File: config.mk
export PLATFORM = ihp-sg13g2
export DESIGN_NAME = lsu_bus_master
export DESIGN_NICKNAME = d
export VERILOG_FILES = /design/src/rtl/lsu_pkg.sv /design/src/rtl/lsu_addr_decode.sv /design/src/rtl/lsu_bus_master.sv
export SDC_FILE = /design/constraint.sdc
export NUM_CORES = 1
export LEC_CHECK = 0
export ABC_AREA = 1
export BUFFER_PORTS_ARGS = -buffer_cell sg13g2_buf_2
export CAP_MARGIN = 0
export CELL_PAD_IN_SITES_DETAIL_PLACEMENT = 1
export CELL_PAD_IN_SITES_GLOBAL_PLACEMENT = 2
export CORE_UTILIZATION = 29
export CTS_CLUSTER_SIZE = 6
export DETAILED_ROUTE_END_ITERATION = 12
export MAX_ROUTING_LAYER = Metal4
export PLACE_DENSITY_LB_ADDON = 0.1
export RECOVER_POWER = 25
export SYNTH_ARGS = -nofsm -noshare
export SYNTH_HDL_FRONTEND = slang
export SYNTH_SLANG_ARGS = --single-unit
File: constraint.sdc
create_clock -name clk_i -period 2.2 [get_ports clk_i]
set_input_delay 0.11 -clock clk_i [delete_from_list [all_inputs] [get_ports clk_i]]
set_output_delay 0.11 -clock clk_i [all_outputs]
set_load 0.05 [all_outputs]
File: src/rtl/lsu_pkg.sv
// Shared types and helpers for the load/store bus master: size encodings,
// FSM states, request latch layout, region match and lane formatting.
package lsu_pkg;

  localparam int unsigned DATA_W     = 32;
  localparam int unsigned BE_W       = 4;
  localparam int unsigned ADDR_MAX_W = 64;

  localparam logic [1:0] HB_BYTE = 2'b00;
  localparam logic [1:0] HB_HALF = 2'b01;
  localparam logic [1:0] HB_WORD = 2'b10;

  typedef enum logic [1:0] {
    ST_IDLE   = 2'd0,
    ST_ACCESS = 2'd1,
    ST_RESP   = 2'd2
  } state_e;

  typedef struct packed {
    logic       we;
    logic [1:0] hb;
    logic       ul;
    logic [1:0] off;
  } req_t;

  function automatic logic region_hit(input logic [ADDR_MAX_W-1:0] addr,
                                      input logic [ADDR_MAX_W-1:0] base,
                                      input logic [ADDR_MAX_W-1:0] mask);
    return (addr & mask) == base;
  endfunction

  function automatic logic misaligned(input logic [1:0] hb, input logic [1:0] off);
    logic res;
    res = 1'b1;
    case (hb)
      HB_BYTE: res = 1'b0;
      HB_HALF: res = off[0];
      HB_WORD: res = (off != 2'b00);
      default: res = 1'b1;
    endcase
    return res;
  endfunction

  function automatic logic [BE_W-1:0] byte_en(input logic [1:0] hb, input logic [1:0] off);
    logic [BE_W-1:0] res;
    res = 4'b1111;
    case (hb)
      HB_BYTE: res = 4'b0001 << off;
      HB_HALF: res = 4'b0011 << off;
      default: res = 4'b1111;
    endcase
    return res;
  endfunction

  function automatic logic [DATA_W-1:0] store_data(input logic [1:0] hb,
                                                   input logic [DATA_W-1:0] wd);
    logic [DATA_W-1:0] res;
    res = wd;
    case (hb)
      HB_BYTE: res = {4{wd[7:0]}};
      HB_HALF: res = {2{wd[15:0]}};
      default: res = wd;
    endcase
    return res;
  endfunction

  // Right-align the addressed lane, then sign- or zero-extend to 32 bits.
  function automatic logic [DATA_W-1:0] load_extend(input logic [1:0] hb, input logic ul,
                                                    input logic [DATA_W-1:0] word,
                                                    input logic [1:0] off);
    logic [DATA_W-1:0] sh;
    logic [DATA_W-1:0] res;
    sh  = word >> {off, 3'b000};
    res = sh;
    case (hb)
      HB_BYTE: res = ul ? {24'h0, sh[7:0]}   : {{24{sh[7]}}, sh[7:0]};
      HB_HALF: res = ul ? {16'h0, sh[15:0]}  : {{16{sh[15]}}, sh[15:0]};
      default: res = sh;
    endcase
    return res;
  endfunction

endpackage

File: src/rtl/lsu_addr_decode.sv
// Address region decoder: one-hot hit vector where the lowest matching slot wins.
module lsu_addr_decode
  import lsu_pkg::*;
#(
  parameter int unsigned                  NUM_SLAVES = 3,
  parameter int unsigned                  ADDR_W     = 32,
  parameter logic [NUM_SLAVES*ADDR_W-1:0] SLV_BASE   = {32'h0002_0000, 32'h0001_0000, 32'h0000_0000},
  parameter logic [NUM_SLAVES*ADDR_W-1:0] SLV_MASK   = {32'hFFFF_FFF0, 32'hFFFF_F000, 32'hFFFF_F000}
) (
  input  logic [ADDR_W-1:0]     addr_i,
  output logic [NUM_SLAVES-1:0] hit_o,
  output logic                  any_hit_o
);

  logic [NUM_SLAVES-1:0] raw_hit;

  always_comb begin
    raw_hit = '0;
    for (int unsigned i = 0; i < NUM_SLAVES; i++) begin
      raw_hit[i] = region_hit(ADDR_MAX_W'(addr_i),
                              ADDR_MAX_W'(SLV_BASE[i*ADDR_W +: ADDR_W]),
                              ADDR_MAX_W'(SLV_MASK[i*ADDR_W +: ADDR_W]));
    end
  end

  // Isolate the lowest set bit so overlapping regions resolve to the lowest slot.
  assign hit_o     = raw_hit & (~raw_hit + NUM_SLAVES'(1));
  assign any_hit_o = |raw_hit;

endmodule

File: src/rtl/lsu_bus_master.sv
// Multi-cycle load/store unit: req/ack slave bus with region decode,
// lane replication, load extension and misalign/unmapped/timeout errors.
module lsu_bus_master
  import lsu_pkg::*;
#(
  parameter int unsigned                  NUM_SLAVES = 3,
  parameter int unsigned                  ADDR_W     = 32,
  parameter logic [NUM_SLAVES*ADDR_W-1:0] SLV_BASE   = {32'h0002_0000, 32'h0001_0000, 32'h0000_0000},
  parameter logic [NUM_SLAVES*ADDR_W-1:0] SLV_MASK   = {32'hFFFF_FFF0, 32'hFFFF_F000, 32'hFFFF_F000},
  parameter int unsigned                  TIMEOUT    = 16
) (
  input  logic                         clk_i,
  input  logic                         rst_i,
  input  logic                         core_req_i,
  output logic                         core_ready_o,
  input  logic                         core_we_i,
  input  logic [1:0]                   core_hb_i,
  input  logic                         core_ul_i,
  input  logic [ADDR_W-1:0]            core_addr_i,
  input  logic [DATA_W-1:0]            core_wdata_i,
  output logic                         core_rvalid_o,
  output logic [DATA_W-1:0]            core_rdata_o,
  output logic                         core_err_o,
  output logic [NUM_SLAVES-1:0]        bus_cs_o,
  output logic [ADDR_W-1:0]            bus_addr_o,
  output logic                         bus_we_o,
  output logic [BE_W-1:0]              bus_be_o,
  output logic [DATA_W-1:0]            bus_wdata_o,
  input  logic [NUM_SLAVES*DATA_W-1:0] bus_rdata_i,
  input  logic [NUM_SLAVES-1:0]        bus_ack_i
);

  localparam int unsigned CNT_W = (TIMEOUT > 0) ? $clog2(TIMEOUT + 1) : 1;

  state_e                state_q, state_d;
  req_t                  req_q, req_d;
  logic [CNT_W-1:0]      cnt_q, cnt_d;
  logic                  ready_q, ready_d;
  logic                  rvalid_q, rvalid_d;
  logic                  err_q, err_d;
  logic [DATA_W-1:0]     rdata_q, rdata_d;
  logic [NUM_SLAVES-1:0] cs_q, cs_d;
  logic [ADDR_W-1:0]     baddr_q, baddr_d;
  logic                  bwe_q, bwe_d;
  logic [BE_W-1:0]       be_q, be_d;
  logic [DATA_W-1:0]     bwdata_q, bwdata_d;

  logic [NUM_SLAVES-1:0] hit;
  logic                  any_hit;
  logic                  req_err;
  logic                  sel_ack;
  logic                  timed_out;
  logic [DATA_W-1:0]     sel_rdata;

  lsu_addr_decode #(
    .NUM_SLAVES(NUM_SLAVES),
    .ADDR_W    (ADDR_W),
    .SLV_BASE  (SLV_BASE),
    .SLV_MASK  (SLV_MASK)
  ) u_decode (
    .addr_i   (core_addr_i),
    .hit_o    (hit),
    .any_hit_o(any_hit)
  );

  assign req_err   = misaligned(core_hb_i, core_addr_i[1:0]) || !any_hit;
  assign sel_ack   = |(bus_ack_i & cs_q);
  assign timed_out = (TIMEOUT != 0) && (cnt_q == CNT_W'(TIMEOUT - 1));

  always_comb begin
    sel_rdata = '0;
    for (int unsigned i = 0; i < NUM_SLAVES; i++) begin
      if (cs_q[i]) sel_rdata = sel_rdata | bus_rdata_i[DATA_W*i +: DATA_W];
    end
  end

  always_ff @(posedge clk_i or posedge rst_i) begin
    if (rst_i) state_q <= ST_IDLE;
    else       state_q <= state_d;
  end

  always_comb begin
    state_d = state_q;
    case (state_q)
      ST_IDLE:   if (core_req_i) state_d = req_err ? ST_RESP : ST_ACCESS;
      ST_ACCESS: if (sel_ack || timed_out) state_d = ST_RESP;
      ST_RESP:   state_d = ST_IDLE;
      default:   state_d = ST_IDLE;
    endcase
  end

  // Bus outputs default to 0 and are only held while the access is in flight.
  always_comb begin
    req_d    = req_q;
    cnt_d    = '0;
    ready_d  = (state_d == ST_IDLE);
    rvalid_d = 1'b0;
    err_d    = 1'b0;
    rdata_d  = '0;
    cs_d     = '0;
    baddr_d  = '0;
    bwe_d    = 1'b0;
    be_d     = '0;
    bwdata_d = '0;
    case (state_q)
      ST_IDLE: begin
        if (core_req_i) begin
          req_d.we  = core_we_i;
          req_d.hb  = core_hb_i;
          req_d.ul  = core_ul_i;
          req_d.off = core_addr_i[1:0];
          if (req_err) begin
            rvalid_d = 1'b1;
            err_d    = 1'b1;
          end else begin
            cs_d     = hit;
            baddr_d  = {core_addr_i[ADDR_W-1:2], 2'b00};
            bwe_d    = core_we_i;
            be_d     = byte_en(core_hb_i, core_addr_i[1:0]);
            bwdata_d = store_data(core_hb_i, core_wdata_i);
          end
        end
      end
      ST_ACCESS: begin
        if (sel_ack) begin
          rvalid_d = 1'b1;
          if (!req_q.we) rdata_d = load_extend(req_q.hb, req_q.ul, sel_rdata, req_q.off);
        end else if (timed_out) begin
          rvalid_d = 1'b1;
          err_d    = 1'b1;
        end else begin
          cnt_d    = cnt_q + CNT_W'(1);
          cs_d     = cs_q;
          baddr_d  = baddr_q;
          bwe_d    = bwe_q;
          be_d     = be_q;
          bwdata_d = bwdata_q;
        end
      end
      default: ;
    endcase
  end

  always_ff @(posedge clk_i or posedge rst_i) begin
    if (rst_i) begin
      req_q    <= '0;
      cnt_q    <= '0;
      ready_q  <= 1'b1;
      rvalid_q <= 1'b0;
      err_q    <= 1'b0;
      rdata_q  <= '0;
      cs_q     <= '0;
      baddr_q  <= '0;
      bwe_q    <= 1'b0;
      be_q     <= '0;
      bwdata_q <= '0;
    end else begin
      req_q    <= req_d;
      cnt_q    <= cnt_d;
      ready_q  <= ready_d;
      rvalid_q <= rvalid_d;
      err_q    <= err_d;
      rdata_q  <= rdata_d;
      cs_q     <= cs_d;
      baddr_q  <= baddr_d;
      bwe_q    <= bwe_d;
      be_q     <= be_d;
      bwdata_q <= bwdata_d;
    end
  end

  assign core_ready_o  = ready_q;
  assign core_rvalid_o = rvalid_q;
  assign core_err_o    = err_q;
  assign core_rdata_o  = rdata_q;
  assign bus_cs_o      = cs_q;
  assign bus_addr_o    = baddr_q;
  assign bus_we_o      = bwe_q;
  assign bus_be_o      = be_q;
  assign bus_wdata_o   = bwdata_q;

endmodule

==> impl_metrics.toml, run 1 <==
[worst_setup_path]
r2r_setup_slack_ns = 0.60
cp.arrival_ns = 1.76
rr_endpoint = "bus_wdata_o[1]"
startpoint_type = "register"
rr_startpoint = "cnt_q[0]"
critPathCaptureType = "register"
crit_type = "reg -> reg"
critPathRequiredTime_ns = 2.36
path_max_fanout = 8
worstRegToRegCells = 11

[timing]
max_freq_ghz = 0.626
hold_ws_ns = 0.00819
rsz0062_at_grt = "no"
tightest_slew_ns = 0.269
layout_setup_ws_ns = 0.602
drv_fanout = 1
slew_violations = 0
finalSetupTns_ns = 0
fin_crit_sh_pct = 72.6
timing.final.crit_period_ns = 1.60
setup_viol = 0
hold_viol = 0
finClkSkew_ns = 0.00316
relSlewSlack_pct = 89.3

[cells_and_area]
fillers = 2617
nets = 1229
drive_above_1_share_pct = 28.6
multiInputGateArea_sq_um = 4740
seqCellArea_sq_um = 4750
fin_area_sq_um = 13800
diodes = 0
utilization_pct = 39.3
area_growth_pct = 31.7

[pwr]
p_per_area_nw_per_um2 = 327
max-vdd-ir-drop_mv = 6.43
power_leakage_nw = 1310

[yosys]
mappedNetlistArea_sq_um = 10400
yosys_most_used_dff = "dfrbpq_1"
ys_seq_area_share_pct = 45.5
synth_cells = 743
synth_cell_types = 29
ys_ff_latch = 97
yosysWarnings = 1
avgSynthCellArea_sq_um = 14.1

[routing]
route.metal3.wl_um = 14900
wl_metal2_um = 17800
post_drt_via_cell_ratio = 5.44
firstDrtPassIters = 4
top_layer = "Metal4"
metal4_length_um = 441
wirelength_um = 33100
vias = 5827
drt-initial-drc-count = 198
wl_per_cell_um = 30.9
antenna_left = 0
drc = 0

[die]
core_area_sq_um = 35000
die_h_um = 225
num_rows = 49
initial_core_util_pct = 29.8
die_area_sq_um = 50500
n_tap_cell = 0
fp.dieW_um = 225
io_pins = 277

[worst_hold_path]
min_path_type = "in -> reg"
holdPathStages = 3
hold_path_end = "bus_addr_o[9]"
hold_start = "core_addr_i[9]"

[cts]
clk_latency_ns = 0.29
cts-buffers-inserted = 17
cts_resized = 0
cts_buffer_depth = 2
clk_pin_slew_worst_paths_ns = 0.03
cts-root-buf = "buf_8"
hold_buffers = 8
post-cts-setup-buffer-count = 0
ctsHtreeMaxLevel = 4
cts_tree = "done"
cts.sinks = 97

[global_route]
grt_max_degree = 17
grt_antenna_before_repair = 0
grt_overflow = 0
grt_pass1_wl_um = 49200
grtUsageTotal_pct = 12.1
first_global_vias = 6529

[run_status]
status = "finished with violations"
violations = "fanout limit"

[placement]
place.gp.congestion = 0.742
hpwlAfterDp_um = 28600
io_buffers = 256
dp_slack_ns = 0.580
placed_area_sq_um = 12800

[flow_run]
maxCapViolCount = 0
-- logic make-up (layout without fill, tap and decap cells) --
group                  Yosys count  after routing  share of synthesized area (%)
and+or+nand+nor                398            398                           31.1
AOI/OAI and AO/OA              129            129                           11.8
buffers and inverters          104            414                           9.03
DFF                             97             97                           45.5
muxes                           14             14                           2.43
other                            1             20                         0.0695
-- critical path: stages (launching register included) --
cell and delay, ns:
dfrbpq_1 0.19, nand2_1 0.06, inv_1 0.06, nand2_1 0.09, nor2b_2 0.10, nand2_2 0.09, nand2_1 0.14, buf_1 0.17
buf_1 0.18, buf_1 0.19, nand2_1 0.09, o21ai_1 0.10
-- flip-flops by register name (all words and copies together), names as in the netlist --
| name | cells |
|---|---|
| bus_wdata_o | 32 |
| core_rdata_o | 32 |
| bus_addr_o | 12 |
| req_q | 6 |
| cnt_q | 5 |
| bus_be_o | 4 |
| bus_cs_o | 1 |
| bus_we_o | 1 |
| core_err_o | 1 |
| core_ready_o | 1 |
| core_rvalid_o | 1 |
| state_q | 1 |
-- area by class of cell --
cell class / count / area share [%]
Sequential cell: 97 / 34.5
Multi-Input combinational cell: 541 / 34.5
Timing Repair Buffer: 348 / 22.4
Clock buffer: 17 / 5.45
Inverter: 34 / 1.50
Tie cell: 20 / 1.06
Clock inverter: 15 / 0.594
-- cells in the mapped netlist, drive strengths merged, types with 2 or more instances --
cell type	n	area share, %
buf	70	7.1
nand2b	6	0.52
mux2	14	2.4
o21ai	77	6.7
inv	34	2.0
nor3	9	0.78
nand2	242	17
a21oi	34	3.0
dfrbpq	97	45
nand3	63	5.5
nor2b	36	3.9
a21o	15	1.8
a221oi	2	0.28
nor2	36	2.6
-- power breakdown --
group	internal [mW]	switching (mW)	total (mW)
Sequential	2.40	0.0125	2.42
Combinational	0.179	0.254	0.433
Clock	1.11	0.543	1.65
Total	3.69	0.809	4.50
-- worst max-delay path by stage --
stage / start / to / slack, ns / cells after the start
after floorplan: rst_i / bus_addr_o[10] / 0.21 / 1
after global placement: cnt_q[0] / bus_wdata_o[1] / 0.60 / 11
after detailed placement: cnt_q[0] / bus_wdata_o[1] / 0.58 / 11
after CTS: cnt_q[0] / bus_wdata_o[17] / 0.57 / 11
after global routing: bus_cs_o[0] / bus_addr_o[8] / 0.38 / 10
final: cnt_q[0] / bus_wdata_o[1] / 0.60 / 11
-- per-stage QoR --
stage / power [mW] / std cells
finish: 4.50 / 1072
global route: 4.65 / 1072
CTS: 4.54 / 1069
detailed placement: 2.86 / 1029
global placement: 2.86 / 1029
floorplan: 2.69 / 762
-- cell usage in the layout (no fill, tap or decap), types with 3 or more instances in the layout --
cell / netlist / routed
nand3_1: 63 / 63
nor2b_1: 14 / 14
nor2b_2: 22 / 22
nand2_1: 230 / 230
buf_16: 0 / 16
a21oi_1: 34 / 34
inv_4: 4 / 4
tielo: 1 / 20
o21ai_1: 77 / 77
mux2_1: 14 / 14
dlygate4sd3_1: 0 / 11
a21o_1: 15 / 15
nor2_2: 3 / 3
nand2b_1: 6 / 6
inv_1: 30 / 45
buf_2: 15 / 249
nor3_1: 9 / 9
dfrbpq_1: 97 / 97
nand2_2: 12 / 12
nor2_1: 33 / 33
buf_1: 41 / 88
-- layer usage --
metal	vias to the layer above	GRT usage [%]
Metal4	0	0
Metal1	3087	-
Metal2	2697	21.3
Metal3	43	14.3
Metal5	-	-
Power figures use the tool's default switching activity.
==> run 2: changes to the inputs <==
- clock period: 2.2 -> 1.65 ns (I/O delays scaled with it)
==> run 2 against run 1 <==
The run still ends with fanout limit unresolved. Sequential power up 33%. Global-route usage barely moved. Clock-buffer cell count unchanged. Core utilization grew 0.99 points. Wire length barely moved. Combinational power is 38% higher. Setup slack lost 0.37 ns. Hold slack better by 0.0095 ns. Clock skew increased by 0.0024 ns. Sequential share of layout area decreased by 0.85 points. Final area rose by 2.5%. First-iteration DRC count increased by 36%. Critical path type unchanged. Largest cell class unchanged. Highest routed layer unchanged.
==> impl_metrics.toml, run 2 (same netlist as run 1, synthesis figures left out) <==
[run_status]
violations = "fanout limit"
status = "finished with violations"

[pwr]
switching_share_pct = 18.4
intPower_mw = 4.94
power_leakage_nw = 1290
p_comb_share_pct = 9.9
max-vdd-ir-drop_mv = 8.55
clockPowerShare_pct = 37.0
switchingPower_mw = 1.12
p_per_area_nw_per_um2 = 430
seqPwrFrac_pct = 53.1

[routing]
wirelength_um = 33100
antenna_left = 0
post_drt_via_cell_ratio = 5.29
vias = 5804
drc = 0
wl_per_cell_um = 30.2
drt-initial-drc-count = 269
firstDrtPassIters = 4

[cts]
clk_pin_slew_worst_paths_ns = 0.03
clk_latency_ns = 0.30
cts_buffer_depth = 2
cts_tree = "done"
cts-root-buf = "buf_8"
cts.sinks = 97
cts-buffers-inserted = 17
ctsHtreeMaxLevel = 4

[die]
initial_core_util_pct = 29.8
core_area_sq_um = 35000
die_h_um = 225
die_area_sq_um = 50500
num_rows = 49
io_pins = 277
fp.dieW_um = 225
n_tap_cell = 0

[global_route]
first_global_vias = 6542
grt_overflow = 0
grt_pass1_wl_um = 49100
grt_antenna_before_repair = 0
grt_max_degree = 17
grtUsageTotal_pct = 12.0

[worst_setup_path]
critPathCaptureType = "register"
cp.arrival_ns = 1.60
path_max_fanout = 8
critPathRequiredTime_ns = 1.84
crit_type = "reg -> reg"
startpoint_type = "register"

[timing]
fin_crit_sh_pct = 85.7
slew_violations = 0
drv_fanout = 1
finClkSkew_ns = 0.00556
layout_setup_ws_ns = 0.236
timing.final.crit_period_ns = 1.41
finalSetupTns_ns = 0
rsz0062_at_grt = "no"
hold_viol = 0
max_freq_ghz = 0.707
tightest_slew_ns = 0.252
relSlewSlack_pct = 90.0
setup_viol = 0

[worst_hold_path]
min_path_type = "in -> reg"

[placement]
dp_slack_ns = 0.134
place.gp.congestion = 0.701
io_buffers = 256
hpwlAfterDp_um = 28100

[cells_and_area]
nets = 1254
drive_above_1_share_pct = 29.4
diodes = 0
fillers = 2624
final_cell_mix = "262 x buf_2, 230 x nand2_1, 97 x dfrbpq_1"
area_growth_pct = 35.0
final_common_cell = "buf_2"

[flow_run]
maxCapViolCount = 0
-- run 2: changes by cell type in the layout (fill, tap and decap cells not counted) --
cell | previous run | this run
buf_8 | 1 | 2
dlygate4sd3_1 | 11 | 24
buf_2 | 249 | 262
buf_4 | 0 | 1
buf_1 | 88 | 85
-- run 2: final cells by class --
cell class / count / area, sq um / share of cell area [%]
Multi-Input combinational cell: 541 / 4740 / 33.6
Clock buffer: 17 / 749 / 5.31
Tie cell: 20 / 145 / 1.03
Inverter: 34 / 207 / 1.47
Timing Repair Buffer: 373 / 3420 / 24.3
Clock inverter: 15 / 81.6 / 0.579
Sequential cell: 97 / 4750 / 33.7
-- run 2: timing repair --
| action | in CTS | in global routing |
|---|---|---|
| endpoints found under the setup margin | 0 | 4 |
| hold endpoints to repair | 25 | 0 |
| setup buffers | 0 | 2 |
| hold buffers | 24 | 0 |
| gates resized for setup | 0 | 2 |
-- run 2: power groups by stage --
stage | Combinational (mW) | Clock (mW) | Sequential (mW)
floorplan | 0.333 | 0 | 3.25
global placement | 0.566 | 0 | 3.25
detailed placement | 0.566 | 0 | 3.25
CTS | 0.605 | 2.29 | 3.22
global route | 0.662 | 2.39 | 3.22
finish | 0.598 | 2.24 | 3.22
-- run 2: worst paths after layout --
kind	startpoint	depth (start not counted)	slack [ns]	endpoint
worst max-delay path	bus_cs_o[0]	9	0.24	core_rdata_o[20]
worst min-delay path	core_hb_i[0]	3	0.02	req_q[3]
worst max register to register	bus_cs_o[0]	9	0.24	core_rdata_o[20]
worst min register to register	cnt_q[0]	1	0.28	cnt_q[0]
max in group asynchronous	rst_i	5	0.81	bus_wdata_o[6]
min in group asynchronous	rst_i	3	0.26	cnt_q[4]
-- run 2: critical path, cell delays in order (launching register included) --
cell	delay (ns)
dfrbpq_1	0.17
buf_1	0.16
buf_2	0.16
buf_1	0.16
nand2_1	0.06
nand3_1	0.20
mux2_1	0.21
nand2_1	0.04
nor2b_1	0.10
nor2b_1	0.04
-- run 2: through the flow --
| stage | instances | utilization (%) | area, sq um | hold WS [ns] | power (mW) |
|---|---|---|---|---|---|
| after CTS | 1095 | 40.3 | 14100 | 0.00452 | 6.12 |
| after global placement | 1039 | 36.8 | 12900 | 0.265 | 3.82 |
| after detailed placement | 1039 | 36.8 | 12900 | 0.266 | 3.82 |
| final | 1097 | 40.3 | 14100 | 0.0177 | 6.06 |
| after floorplan | 762 | - | 10600 | 0.197 | 3.58 |
| after global routing | 1097 | 40.3 | 14100 | 0.0155 | 6.27 |
-- run 2: layer usage --
metal | share of wire (%) | GRT usage [%] | routed length (um)
Metal2 | 57 | 22.5 | 18800
Metal4 | 1.1 | 0 | 356
Metal5 | 0 | - | 0
Metal3 | 42 | 13.2 | 13900
==> run 3: changes to the inputs <==
- clock period: 1.65 -> 1.4 ns (I/O delays scaled with it)
==> run 3 against run 2 <==
The flow still finishes with violations (fanout limit). Sequential share of layout area is 0.74 points lower. Maximum frequency increased by 11%. Global-route usage up 0.24 points. First-iteration DRC count increased by 11%. Critical path depth unchanged. Cell count grew 1.5%. Via count grew 2.1%. Critical path type unchanged.
==> impl_metrics.toml, run 3 (same netlist as run 1, synthesis figures left out) <==
[cells_and_area]
nets = 1270
fin_area_sq_um = 14400
area_growth_pct = 38.1
fillers = 2576
seqCellArea_sq_um = 4750
final_cell_mix = "273 x buf_2, 229 x nand2_1, 96 x dfrbpq_1"
final_common_cell = "buf_2"
multiInputGateArea_sq_um = 4760
fin_cells = 1113
diodes = 0
drive_above_1_share_pct = 31.6

[worst_setup_path]
startpoint_type = "register"
cp.arrival_ns = 1.47
cpMaxStageDelayCell = "dfrbpq_1"
slowest_delay_ns = 0.21
rr_startpoint = "bus_cs_o[0]"
crit_family = "simple AND/OR/NAND/NOR gates"
crit_type = "reg -> reg"
critical_path_buf_inv_count = 3
crit_chain = "buf_1, buf_4, buf_8, nand2_1, nand3_1, mux2_1, nand2_1, nor2b_1, nor2b_1"
critPathCaptureType = "register"
crit_path_start = "bus_cs_o[0]"
critPathRequiredTime_ns = 1.59
path_max_fanout = 8

[die]
die_area_sq_um = 50500
io_pins = 277
num_rows = 49
fp.dieW_um = 225
core_area_sq_um = 35000
die_h_um = 225
initial_core_util_pct = 29.8
n_tap_cell = 0

[routing]
antenna_left = 0
vias = 5925
firstDrtPassIters = 4
post_drt_via_cell_ratio = 5.32
wl_per_cell_um = 30.6
drc = 0
drt-initial-drc-count = 299
wirelength_um = 34000

[pwr]
power_leakage_nw = 1280
p_per_area_nw_per_um2 = 495
power_mw = 7.14
max-vdd-ir-drop_mv = 23.0

[placement]
placed_area_sq_um = 13100
hpwlAfterDp_um = 28800
dp.cells = 1052
io_buffers = 256
place.gp.congestion = 0.702
dp_slack_ns = -0.0617

[cts]
clk_latency_ns = 0.30
cts_buffer_depth = 2
cts-root-buf = "buf_8"
cts.sinks = 97
cts_tree = "done"
ctsHtreeMaxLevel = 4
clk_pin_slew_worst_paths_ns = 0.03
cts-buffers-inserted = 17

[timing]
fin_crit_sh_pct = 91.0
tightest_slew_ns = 0.238
timing.final.crit_period_ns = 1.27
max_freq_ghz = 0.785
hold_viol = 0
layout_setup_ws_ns = 0.126
finClkSkew_ns = 0.00945
drv_fanout = 1
relSlewSlack_pct = 90.5
setup_viol = 0
rsz0062_at_grt = "no"
slew_violations = 0

[global_route]
grt_antenna_before_repair = 0
grt_pass1_wl_um = 50100
grtUsageTotal_pct = 12.3
grt_max_degree = 17
first_global_vias = 6571
grt_overflow = 0

[worst_hold_path]
hold_start = "core_addr_i[0]"
min_path_type = "in -> reg"

[run_status]
violations = "fanout limit"
status = "finished with violations"

[flow_run]
maxCapViolCount = 0
[run 3: cell count changes in the layout (fill, tap and decap cells not counted), sizes merged]
cell / delta
buf: +16
[run 3: area by class of cell]
| type | instances | share of cell area (%) |
|---|---|---|
| multi-input cells | 541 | 33.0 |
| clock buffers | 17 | 5.19 |
| tie cells | 20 | 1.01 |
| clock inverters | 15 | 0.566 |
| flip-flops and latches | 97 | 33.0 |
| inverters | 34 | 1.43 |
| repair buffers | 389 | 25.9 |
[run 3: repair_timing]
item                       CTS  global route
hold buffers                24             0
gates resized for setup      2            17
pin swaps                    0             6
setup buffers                0             6
hold endpoints to repair    25             0
cloned                       0             0
setup endpoints to repair    6            52
[run 3: final timing paths]
path / end / slack [ns] / depth (start not counted)
max: core_rdata_o[16] / 0.13 / 9
min: req_q[0] / 0.02 / 3
max reg2reg: core_rdata_o[16] / 0.13 / 9
min reg2reg: cnt_q[0] / 0.28 / 1
max in group asynchronous: bus_be_o[1] / 0.69 / 4
min in group asynchronous: core_rdata_o[0] / 0.14 / 2
[run 3: through the flow]
step                util (%)  hold slack [ns]  setup TNS, ns
CTS                     40.9          0.00285              0
finish                  41.2           0.0201              0
global route            41.2           0.0263              0
floorplan                  -            0.184              0
global placement        37.3            0.257              0
detailed placement      37.4            0.267         -0.158
[run 3: power by group]
part	internal [mW]	switching [mW]
combinational	0.309	0.409
sequential	3.78	0.0178
clock	1.74	0.887
[run 3: worst register-to-register path, stage by stage (launching register included)]
cell and delay, ns:
dfrbpq_1 0.21, buf_1 0.13, buf_4 0.12, buf_8 0.09
nand2_1 0.04, nand3_1 0.21, mux2_1 0.20, nand2_1 0.05
nor2b_1 0.10, nor2b_1 0.04
[run 3: routing by layer]
layer	routed length, um	part of all wire (%)	global-route usage [%]
Metal2	19700	58	23.2
Metal3	14100	41	13.3
Metal4	222	0.65	0
Metal5	0	0	-
